$ cat src/rtl/ukf_pkg.sv
// Shared fixed-point definitions for the UKF pipeline stages.
// Holds the data/accumulator widths, the stage FSM state type and the ACC_W->DATA_W clamp.
package ukf_pkg;

    localparam int DATA_W  = 32;
    localparam int FRAC_W  = 16;
    localparam int GUARD_W = 4;
    localparam int ACC_W   = DATA_W + GUARD_W;

    typedef enum logic [3:0] {
        ST_IDLE   = 4'd0,
        ST_ACCUM  = 4'd1,
        ST_OUTPUT = 4'd2,
        ST_DONE   = 4'd3
    } state_t;

    // Value fits in DATA_W exactly when the guard bits and the DATA_W sign bit all agree.
    function automatic logic signed [DATA_W-1:0] sat_acc(input logic signed [ACC_W-1:0] a);
        logic [GUARD_W:0] top;
        top = a[ACC_W-1:DATA_W-1];
        if (top == '0 || top == '1) begin
            sat_acc = a[DATA_W-1:0];
        end else if (a[ACC_W-1]) begin
            sat_acc = {1'b1, {(DATA_W-1){1'b0}}};
        end else begin
            sat_acc = {1'b0, {(DATA_W-1){1'b1}}};
        end
    endfunction

endpackage

$ cat src/rtl/ukf_sigma_mean_if.sv
// Sigma-element input stream and mean-element output stream of the weighted-mean stage.
// Both streams use valid/ready: a beat moves on a clock edge where valid && ready; a
// producer holding valid keeps its payload stable until that edge.
interface ukf_sigma_mean_if #(
    parameter int N_STATE = 6
);
    import ukf_pkg::*;

    localparam int IDX_W = (N_STATE > 1) ? $clog2(N_STATE) : 1;

    logic              sig_valid;
    logic              sig_ready;
    logic [DATA_W-1:0] sig_data;
    logic              mean_valid;
    logic              mean_ready;
    logic [DATA_W-1:0] mean_data;
    logic [IDX_W-1:0]  mean_idx;

    modport master (
        output sig_valid, sig_data, mean_ready,
        input  sig_ready, mean_valid, mean_data, mean_idx
    );

    modport slave (
        input  sig_valid, sig_data, mean_ready,
        output sig_ready, mean_valid, mean_data, mean_idx
    );

endinterface

$ cat src/rtl/ukf_fx_mac.sv
// Fixed-point weighted term: full signed product, arithmetic shift by FRAC_W,
// and the low ACC_W bits of the result (wraps like the accumulator it feeds).
module ukf_fx_mac
    import ukf_pkg::*;
(
    input  logic signed [DATA_W-1:0] a,
    input  logic signed [DATA_W-1:0] w,
    output logic signed [ACC_W-1:0]  p
);

    logic signed [2*DATA_W-1:0] prod;
    logic                       unused_bits;

    assign prod = a * w;
    // Selecting bits FRAC_W upward equals an arithmetic right shift then truncation to ACC_W.
    assign p = prod[FRAC_W +: ACC_W];
    assign unused_bits = ^{prod[FRAC_W-1:0], prod[2*DATA_W-1:FRAC_W+ACC_W]};

endmodule

$ cat src/rtl/ukf_sigma_mean.sv
// Weighted mean of the propagated sigma points: one weighted accumulator per state
// element, then the saturated mean vector streamed to the covariance stage.
module ukf_sigma_mean
    import ukf_pkg::*;
#(
    parameter int N_STATE = 6,
    parameter int N_SIGMA = 2 * N_STATE + 1
) (
    input  logic              clk,
    input  logic              rst,
    input  logic              start,
    input  logic [DATA_W-1:0] w0,
    input  logic [DATA_W-1:0] wi,
    ukf_sigma_mean_if.slave   bus,
    output logic              busy,
    output logic              done,
    output logic [3:0]        state_dbg
);

    localparam int IDX_W = (N_STATE > 1) ? $clog2(N_STATE) : 1;
    localparam int SIG_W = $clog2(N_SIGMA);
    localparam logic [IDX_W-1:0] ELEM_LAST = IDX_W'(N_STATE - 1);
    localparam logic [SIG_W-1:0] SIG_LAST  = SIG_W'(N_SIGMA - 1);

    state_t state;
    state_t state_nxt;

    logic signed [DATA_W-1:0] w0_q;
    logic signed [DATA_W-1:0] wi_q;
    logic signed [DATA_W-1:0] w_cur;
    logic signed [ACC_W-1:0]  acc [N_STATE];
    logic signed [ACC_W-1:0]  term;
    logic [IDX_W-1:0]         elem_cnt;
    logic [IDX_W-1:0]         out_cnt;
    logic [SIG_W-1:0]         sig_cnt;

    logic beat;
    logic last_beat;
    logic out_beat;
    logic last_out;
    logic take_start;

    assign beat       = bus.sig_valid && bus.sig_ready;
    assign last_beat  = beat && (sig_cnt == SIG_LAST) && (elem_cnt == ELEM_LAST);
    assign out_beat   = bus.mean_valid && bus.mean_ready;
    assign last_out   = out_beat && (out_cnt == ELEM_LAST);
    assign take_start = (state == ST_IDLE) && start;

    assign w_cur = (sig_cnt == '0) ? w0_q : wi_q;

    ukf_fx_mac u_mac (
        .a (bus.sig_data),
        .w (w_cur),
        .p (term)
    );

    always_ff @(posedge clk) begin
        if (rst) begin
            state <= ST_IDLE;
        end else begin
            state <= state_nxt;
        end
    end

    always_comb begin
        state_nxt = state;
        case (state)
            ST_IDLE:   if (start)     state_nxt = ST_ACCUM;
            ST_ACCUM:  if (last_beat) state_nxt = ST_OUTPUT;
            ST_OUTPUT: if (last_out)  state_nxt = ST_DONE;
            ST_DONE:                  state_nxt = ST_IDLE;
            default:                  state_nxt = ST_IDLE;
        endcase
    end

    // Accumulators stay readable after DONE; only reset or the next start clears them.
    always_ff @(posedge clk) begin
        if (rst) begin
            w0_q     <= '0;
            wi_q     <= '0;
            elem_cnt <= '0;
            sig_cnt  <= '0;
            out_cnt  <= '0;
            for (int i = 0; i < N_STATE; i++) begin
                acc[i] <= '0;
            end
        end else begin
            if (take_start) begin
                w0_q     <= w0;
                wi_q     <= wi;
                elem_cnt <= '0;
                sig_cnt  <= '0;
                out_cnt  <= '0;
                for (int i = 0; i < N_STATE; i++) begin
                    acc[i] <= '0;
                end
            end
            if (beat) begin
                acc[elem_cnt] <= acc[elem_cnt] + term;
                if (elem_cnt == ELEM_LAST) begin
                    elem_cnt <= '0;
                    sig_cnt  <= sig_cnt + 1'b1;
                end else begin
                    elem_cnt <= elem_cnt + 1'b1;
                end
            end
            if (out_beat) begin
                out_cnt <= last_out ? '0 : out_cnt + 1'b1;
            end
        end
    end

    assign bus.sig_ready  = (state == ST_ACCUM);
    assign bus.mean_valid = (state == ST_OUTPUT);
    assign bus.mean_idx   = out_cnt;
    assign bus.mean_data  = sat_acc(acc[out_cnt]);
    assign busy           = (state != ST_IDLE);
    assign done           = (state == ST_DONE);
    assign state_dbg      = state;

endmodule

$ cat src/flat_wrapper.sv
// flat-port wrapper written by rule: the top's interface ports become plain ports
module ukf_sigma_mean_flat import ukf_pkg::*;
#(
    parameter int N_STATE = 6,
    parameter int N_SIGMA = 2 * N_STATE + 1
)
  (clk, rst, start, w0, wi, busy, done, state_dbg, bus_sig_valid, bus_sig_data, bus_mean_ready, bus_sig_ready, bus_mean_valid, bus_mean_data, bus_mean_idx);
  ukf_sigma_mean_if #(.N_STATE(N_STATE)) bus_i ();
  input  logic clk;
  input  logic rst;
  input  logic start;
  input  logic [DATA_W-1:0] w0;
  input  logic [DATA_W-1:0] wi;
  output logic busy;
  output logic done;
  output logic [3:0] state_dbg;
  input wire logic [$bits(bus_i.sig_valid)-1:0] bus_sig_valid;
  input wire logic [$bits(bus_i.sig_data)-1:0] bus_sig_data;
  input wire logic [$bits(bus_i.mean_ready)-1:0] bus_mean_ready;
  output wire logic [$bits(bus_i.sig_ready)-1:0] bus_sig_ready;
  output wire logic [$bits(bus_i.mean_valid)-1:0] bus_mean_valid;
  output wire logic [$bits(bus_i.mean_data)-1:0] bus_mean_data;
  output wire logic [$bits(bus_i.mean_idx)-1:0] bus_mean_idx;
  assign bus_i.sig_valid = bus_sig_valid;
  assign bus_i.sig_data = bus_sig_data;
  assign bus_i.mean_ready = bus_mean_ready;
  assign bus_sig_ready = bus_i.sig_ready;
  assign bus_mean_valid = bus_i.mean_valid;
  assign bus_mean_data = bus_i.mean_data;
  assign bus_mean_idx = bus_i.mean_idx;
  ukf_sigma_mean #(.N_STATE(N_STATE), .N_SIGMA(N_SIGMA)) u_core (.clk(clk), .rst(rst), .start(start), .w0(w0), .wi(wi), .bus(bus_i), .busy(busy), .done(done), .state_dbg(state_dbg));
endmodule
$ cat config.mk
export PLATFORM = asap7
export DESIGN_NAME = ukf_sigma_mean_flat
export DESIGN_NICKNAME = d
export VERILOG_FILES = /design/src/rtl/ukf_pkg.sv /design/src/rtl/ukf_sigma_mean_if.sv /design/src/rtl/ukf_fx_mac.sv /design/src/rtl/ukf_sigma_mean.sv /design/src/flat_wrapper.sv
export SDC_FILE = /design/constraint.sdc
export NUM_CORES = 2
export LEC_CHECK = 0
export ABC_AREA = 1
export BUFFER_PORTS_ARGS = -buffer_cell BUFx2_ASAP7_75t_R
export CAP_MARGIN = 15
export CORE_MARGIN = 1
export CORE_UTILIZATION = 40
export CORNER = TC
export CTS_CLUSTER_DIAMETER = 40
export DETAILED_ROUTE_END_ITERATION = 8
export PLACE_DENSITY = 0.64
export SLEW_MARGIN = 20
export SYNTH_ARGS = -nofsm -noshare
export SYNTH_HDL_FRONTEND = slang
export SYNTH_HIERARCHICAL = 1
export SYNTH_MINIMUM_KEEP_SIZE = 0
export SYNTH_SLANG_ARGS = --single-unit
$ cat constraint.sdc
# times in ps, capacitances in fF
create_clock -name clk -period 3630 [get_ports clk]
set_clock_uncertainty 10 [all_clocks]
set_input_delay 363 -clock clk [delete_from_list [all_inputs] [get_ports clk]]
set_output_delay 363 -clock clk [all_outputs]
set_load 10 [all_outputs]
Yosys cells after proc, flatten, opt, wreduce, memory -nomap -nowiden. Memories as Yosys holds them, arrays and structs flattened. A register that Yosys moved wholly into a read port is not among the register bits. Cells that the tools add are included.

Bits in registers: 78. Memory bits (writable): 216. Bits of input ports: 101. Word-level logic and storage cells: 79. Memories kept: 1.

Add/subtract/negate cells: 4. $mul: 1. Equality and inequality tests: 10. Multiplexer cells: 36. Bitwise operators: 6. Reduce and logical (&&, ||, !) cells: 15.

Memories: u_core.acc (words 6, bits a word 36, rd ports 2, clocked after Yosys merged registers in 2, write ports 6, line ukf_sigma_mean.sv:31) `logic signed [ACC_W-1:0] acc [N_STATE];`.

Operators by type and width (count): 36-bit two-way mux (7); 32-bit two-way mux (3); 32-bit by 32-bit multiplier with 52-bit output (1); 36-bit adder (1); 36-bit OR reduction (1); 3-bit two-way mux (10); 4-bit two-way mux (6); 4-bit case mux with 3 select lines (1); 1-bit two-way mux (9); 4-bit by 2-bit equality test with 1-bit output (second input constant) (2); 4-bit logical NOT (2); 3-bit by 1-bit adder with 3-bit output (second input constant) (2); 3-bit equality test (second input constant) (2); 1-bit logical AND (6); 2-bit inequality test (second input constant) (3); 1-bit bitwise OR (6); 5-bit equality test (second input constant) (1); 5-bit logical NOT (1); 4-bit by 1-bit adder with 4-bit output (second input constant) (1); 4-bit by 1-bit equality test with 1-bit output (second input constant) (1); 4-bit equality test (second input constant) (1); 2-bit nonzero test (2); 4-bit nonzero test (1); 3-bit AND reduction (1); 1-bit logical OR (1).

Longest topological paths before layout.
Word-level depth: 7. Depth in mapped cells: 46.

Cells and area by module. The synthesis kept the hierarchy.

Modules (own cells, without submodules): ukf_fx_mac (instances 1, cells each 4498, area an instance 446.892 um^2, sequential area each 0.000 um^2); ukf_sigma_mean (instances 1, cells each 3160, area an instance 365.812 um^2, sequential area each 107.892 um^2).

Least setup slack after synthesis. No wires, ideal clock.

Path kind: input -> register. Start: input port bus_sig_data[31]. End: memory u_core/acc[2][32] (netlist name). Setup time: 21.3 ps. Arrival time: 1443.4 ps. Data required time: 3598.7 ps. Setup slack: 2155.2 ps. Stages: 40. Path through: BUFx6f > BUFx3 > BUFx2 > AND2x2 > XOR2x2 > AO22x1 > FAx1 > INVx1 > AND3x1 > INVx1 > AO21x1 > XOR2x2 > XOR2x2 > FAx1 > INVx1 > FAx1 > INVx1 > FAx1 > [... 4 more ...] > AND2x2 > AO21x1 > NOR2x1 > INVx1 > AOI21x1 > OAI21x1 > NAND2x1 > INVx1 > AND3x1 > NOR2x1 > AND2x2 > NAND2x1 > NOR2x1 > AOI21x1 > INVx1 > OAI21x1 > NAND2x2 > OAI21x1.

RTL lines: start, declared (line flat_wrapper.sv:18) `input wire logic [$bits(bus_i.sig_data)-1:0] bus_sig_data;`; end, declared (line ukf_sigma_mean.sv:31).

==> metrics.csv <==
metric,value,unit
yosysTopAreaCellShare,22.2,%
dieArea,0.00222,mm^2
ys_ff_latch,370,
r2r_cells,36,
synth-adder-area-share,22.3,%
gp_congestion,0.608,
nNetsFinal,8469,
final.min_clock_period,1562,ps
synth_comb_area_leader,simple AND/OR/NAND/NOR gates,
worst_slack,2068,ps
cts_sinks,370,
drtIter0Drc,1356,
max_cap_violations,0,
relSlewSlack,20.1,%
syn2layout_area_growth,1.15,%
layout-drive-gt1-share,24.4,%
syn_avg_cell_area,0.106,um^2
synth-main-ff-cell,DFFHQNx1,
reg2reg_from,u_core/sig_cnt[0]$_SDFF_PP0_,
core,0.00202,mm^2
synth_compound_area_share,18.8,%
grt_pass1_wl,31000,um
min_to,u_core/acc[1][20]$_SDFFCE_PN0P_,
r2r_slack,2068,ps
synth_xor_area_share,5.83,%
slowest_stage,AO21x1,
hold_violations,0,
clock_latency,87,ps
die_y,47.1,um
syn_area,813,um^2
holdPathStages,1,
first_global_vias,55600,
drt-wirelength-per-cell,2.55,um
synth_area_leaders,"FAx1 22%, DFFHQNx1 13%, AND2x2 11%, INVx1 11%, NAND2x1 5.8%",
vias,58400,
path_clk_slew,17,ps
fin_crit_sh,43.0,%
hold_path_class,flip-flop to flip-flop,
post-route-drc-count,0,
dr.pass1.iters,6,
grt_start_max_net_pins,72,
insertedDiodeCount,0,
overflow,0,
timing.final.max_slew_violations,0,
rsz0062_at_grt,no,
routed_wl,20100,um
timing.fmax,640,MHz
worstPathArrival,1615,ps
crit_type,flip-flop to flip-flop,
clk_path_buf_depth,3,
crit_required,3682,ps
synth_simple_gate_area_share,24.6,%
viasPerCell,7.37,
synthDistinctLibCells,48,
initial_core_util,40.3,%
setup_viol,0,
cp_max_fo,51,
place_ws,2013,ps
die_w,47.1,um
r2r_end,u_core/acc[4][34]$_SDFFCE_PN0P_,
final_antenna_net_count,0,
yosysSeqAreaShare,13.3,%
synth_top_area_cell,FAx1,
cts_resized,0,
grt_use_total,11.0,%
io_pins,144,
status,completed,
ys_warn_count,34,
worst_pin_slew,256,ps
startpoint_type,flip-flop,
cts_made_buffers,22,
async_flop_share,0,%
cts_root_buf,BUFx16f,
hpwl,15000,um
endpoint_kind,flip-flop,
setup_tns,0,ps
htree_levels,1,
rows,166,
portBuffers,141,
hp-start,u_core/acc[1][20]$_SDFFCE_PN0P_,
postCtsSetupBuffers,0,
ctsHoldBuffers,0,
cts_tree,built,
slowest_delay,93,ps
syn_inst,7658,
==> sequential cells by signal, indices dropped and copies added, names as in the netlist, named ones only <==
signal / cells
u_core/acc: 288
u_core/bus.mean_idx: 3
u_core/elem_cnt: 3
u_core/sig_cnt: 4
u_core/state_dbg: 2
u_core/w0_q: 32
u_core/wi_q: 32
==> per-layer routing <==
layer	track usage, %	vias up	routed length, um
M2	26.6	33400	7100
M3	22.6	4333	9940
M1	-	20300	-
M5	0.882	5	278
M4	3.10	302	2830
M6	0.0390	0	10
M7	0	-	0
==> cells in the mapped netlist (21+ instances only) <==
master,n
AND2x2,1029
AND3x1,56
AO21x1,446
AO22x1,68
AO32x1,80
AOI21x1,253
BUFx2,351
BUFx6f,21
DFFHQNx1,370
FAx1,884
INVx1,2042
NAND2x1,543
NAND3x1,47
NOR2x1,474
OA21x2,201
OAI21x1,320
OR4x1,21
XNOR2x2,36
XOR2x2,252
==> cells by family (layout without fill, tap and decap cells) <==
group | count (synthesis) | count (layout)
flops | 370 | 370
simple gates | 2216 | 2216
other cells | 1 | 2
xor+xnor | 295 | 295
fa+ha+maj | 887 | 887
buf+inv | 2467 | 2308
compound gates | 1422 | 1422
==> placed cells by master (no fill, tap or decap), types with 8 or more instances in the layout <==
cell         n
XOR2x2     252
OAI21x1    320
AND3x1      56
XNOR2x2     36
INVx1     2037
AOI21x1    253
AOI211x1    14
NAND2x2      9
DFFHQNx1   365
AO22x1      68
BUFx3       63
FAx1       884
OA211x2      8
NAND3x1     47
AO32x1      80
OR4x1       21
NOR3x1      10
NAND2x1    543
OAI22x1     20
BUFx24      23
BUFx2      145
INVx2        8
AO21x1     446
NOR2x1     474
OA21x2     201
AND2x2    1029
==> final cells by class <==
cell class / instances / area (um^2)
Fill cell: 10200 / 1200
Multi-Input combinational cell: 4820 / 581
Sequential cell: 370 / 108
Inverter: 2053 / 90.2
Timing Repair Buffer: 215 / 18.1
Clock buffer: 36 / 12.4
Tap cell: 416 / 12.1
Clock inverter: 4 / 0.394
Tie cell: 2 / 0.0875
==> per-stage QoR <==
stage / std cells / util, % / area (um^2) / hold WS, ps
detailed placement: 7874 / 40.1 / 809 / 43.8
floorplan: 7659 / - / 813 / 41.9
global placement: 7870 / 40.0 / 808 / 43.7
finish: 7916 / 40.7 / 822 / 44.2
global route: 7916 / 40.7 / 822 / 44.6
CTS: 7914 / 40.7 / 821 / 44.3
==> critical path, delay by kind of cell (launching register included) <==
family / cells / cell delay, ps
adder cells (fa/ha/maj): 8 / 440
buffers and inverters: 9 / 252
XOR/XNOR: 3 / 133
AO/OA/AOI/OAI: 8 / 263
AND/OR/NAND/NOR: 8 / 302
flip-flops: 1 / 68
==> worst max-delay path by stage <==
| stage | cells past startpoint | end | start |
|---|---|---|---|
| after CTS | 37 | u_core/acc[5][32]$_SDFFCE_PN0P_ | u_core/sig_cnt[0]$_SDFF_PP0_ |
| after global placement | 33 | u_core/acc[7][26]$_DFFE_PP_ | bus_sig_data[31] |
| after floorplan | 40 | u_core/acc[2][32]$_SDFFCE_PN0P_ | bus_sig_data[31] |
| after global routing | 37 | u_core/acc[5][32]$_SDFFCE_PN0P_ | u_core/sig_cnt[0]$_SDFF_PP0_ |
| after detailed placement | 33 | u_core/acc[7][26]$_DFFE_PP_ | bus_sig_data[31] |
| final | 36 | u_core/acc[4][34]$_SDFFCE_PN0P_ | u_core/sig_cnt[0]$_SDFF_PP0_ |
Power is not shown: default switching activity piles up to over one toggle a cycle in this logic, so the estimate is an artifact.
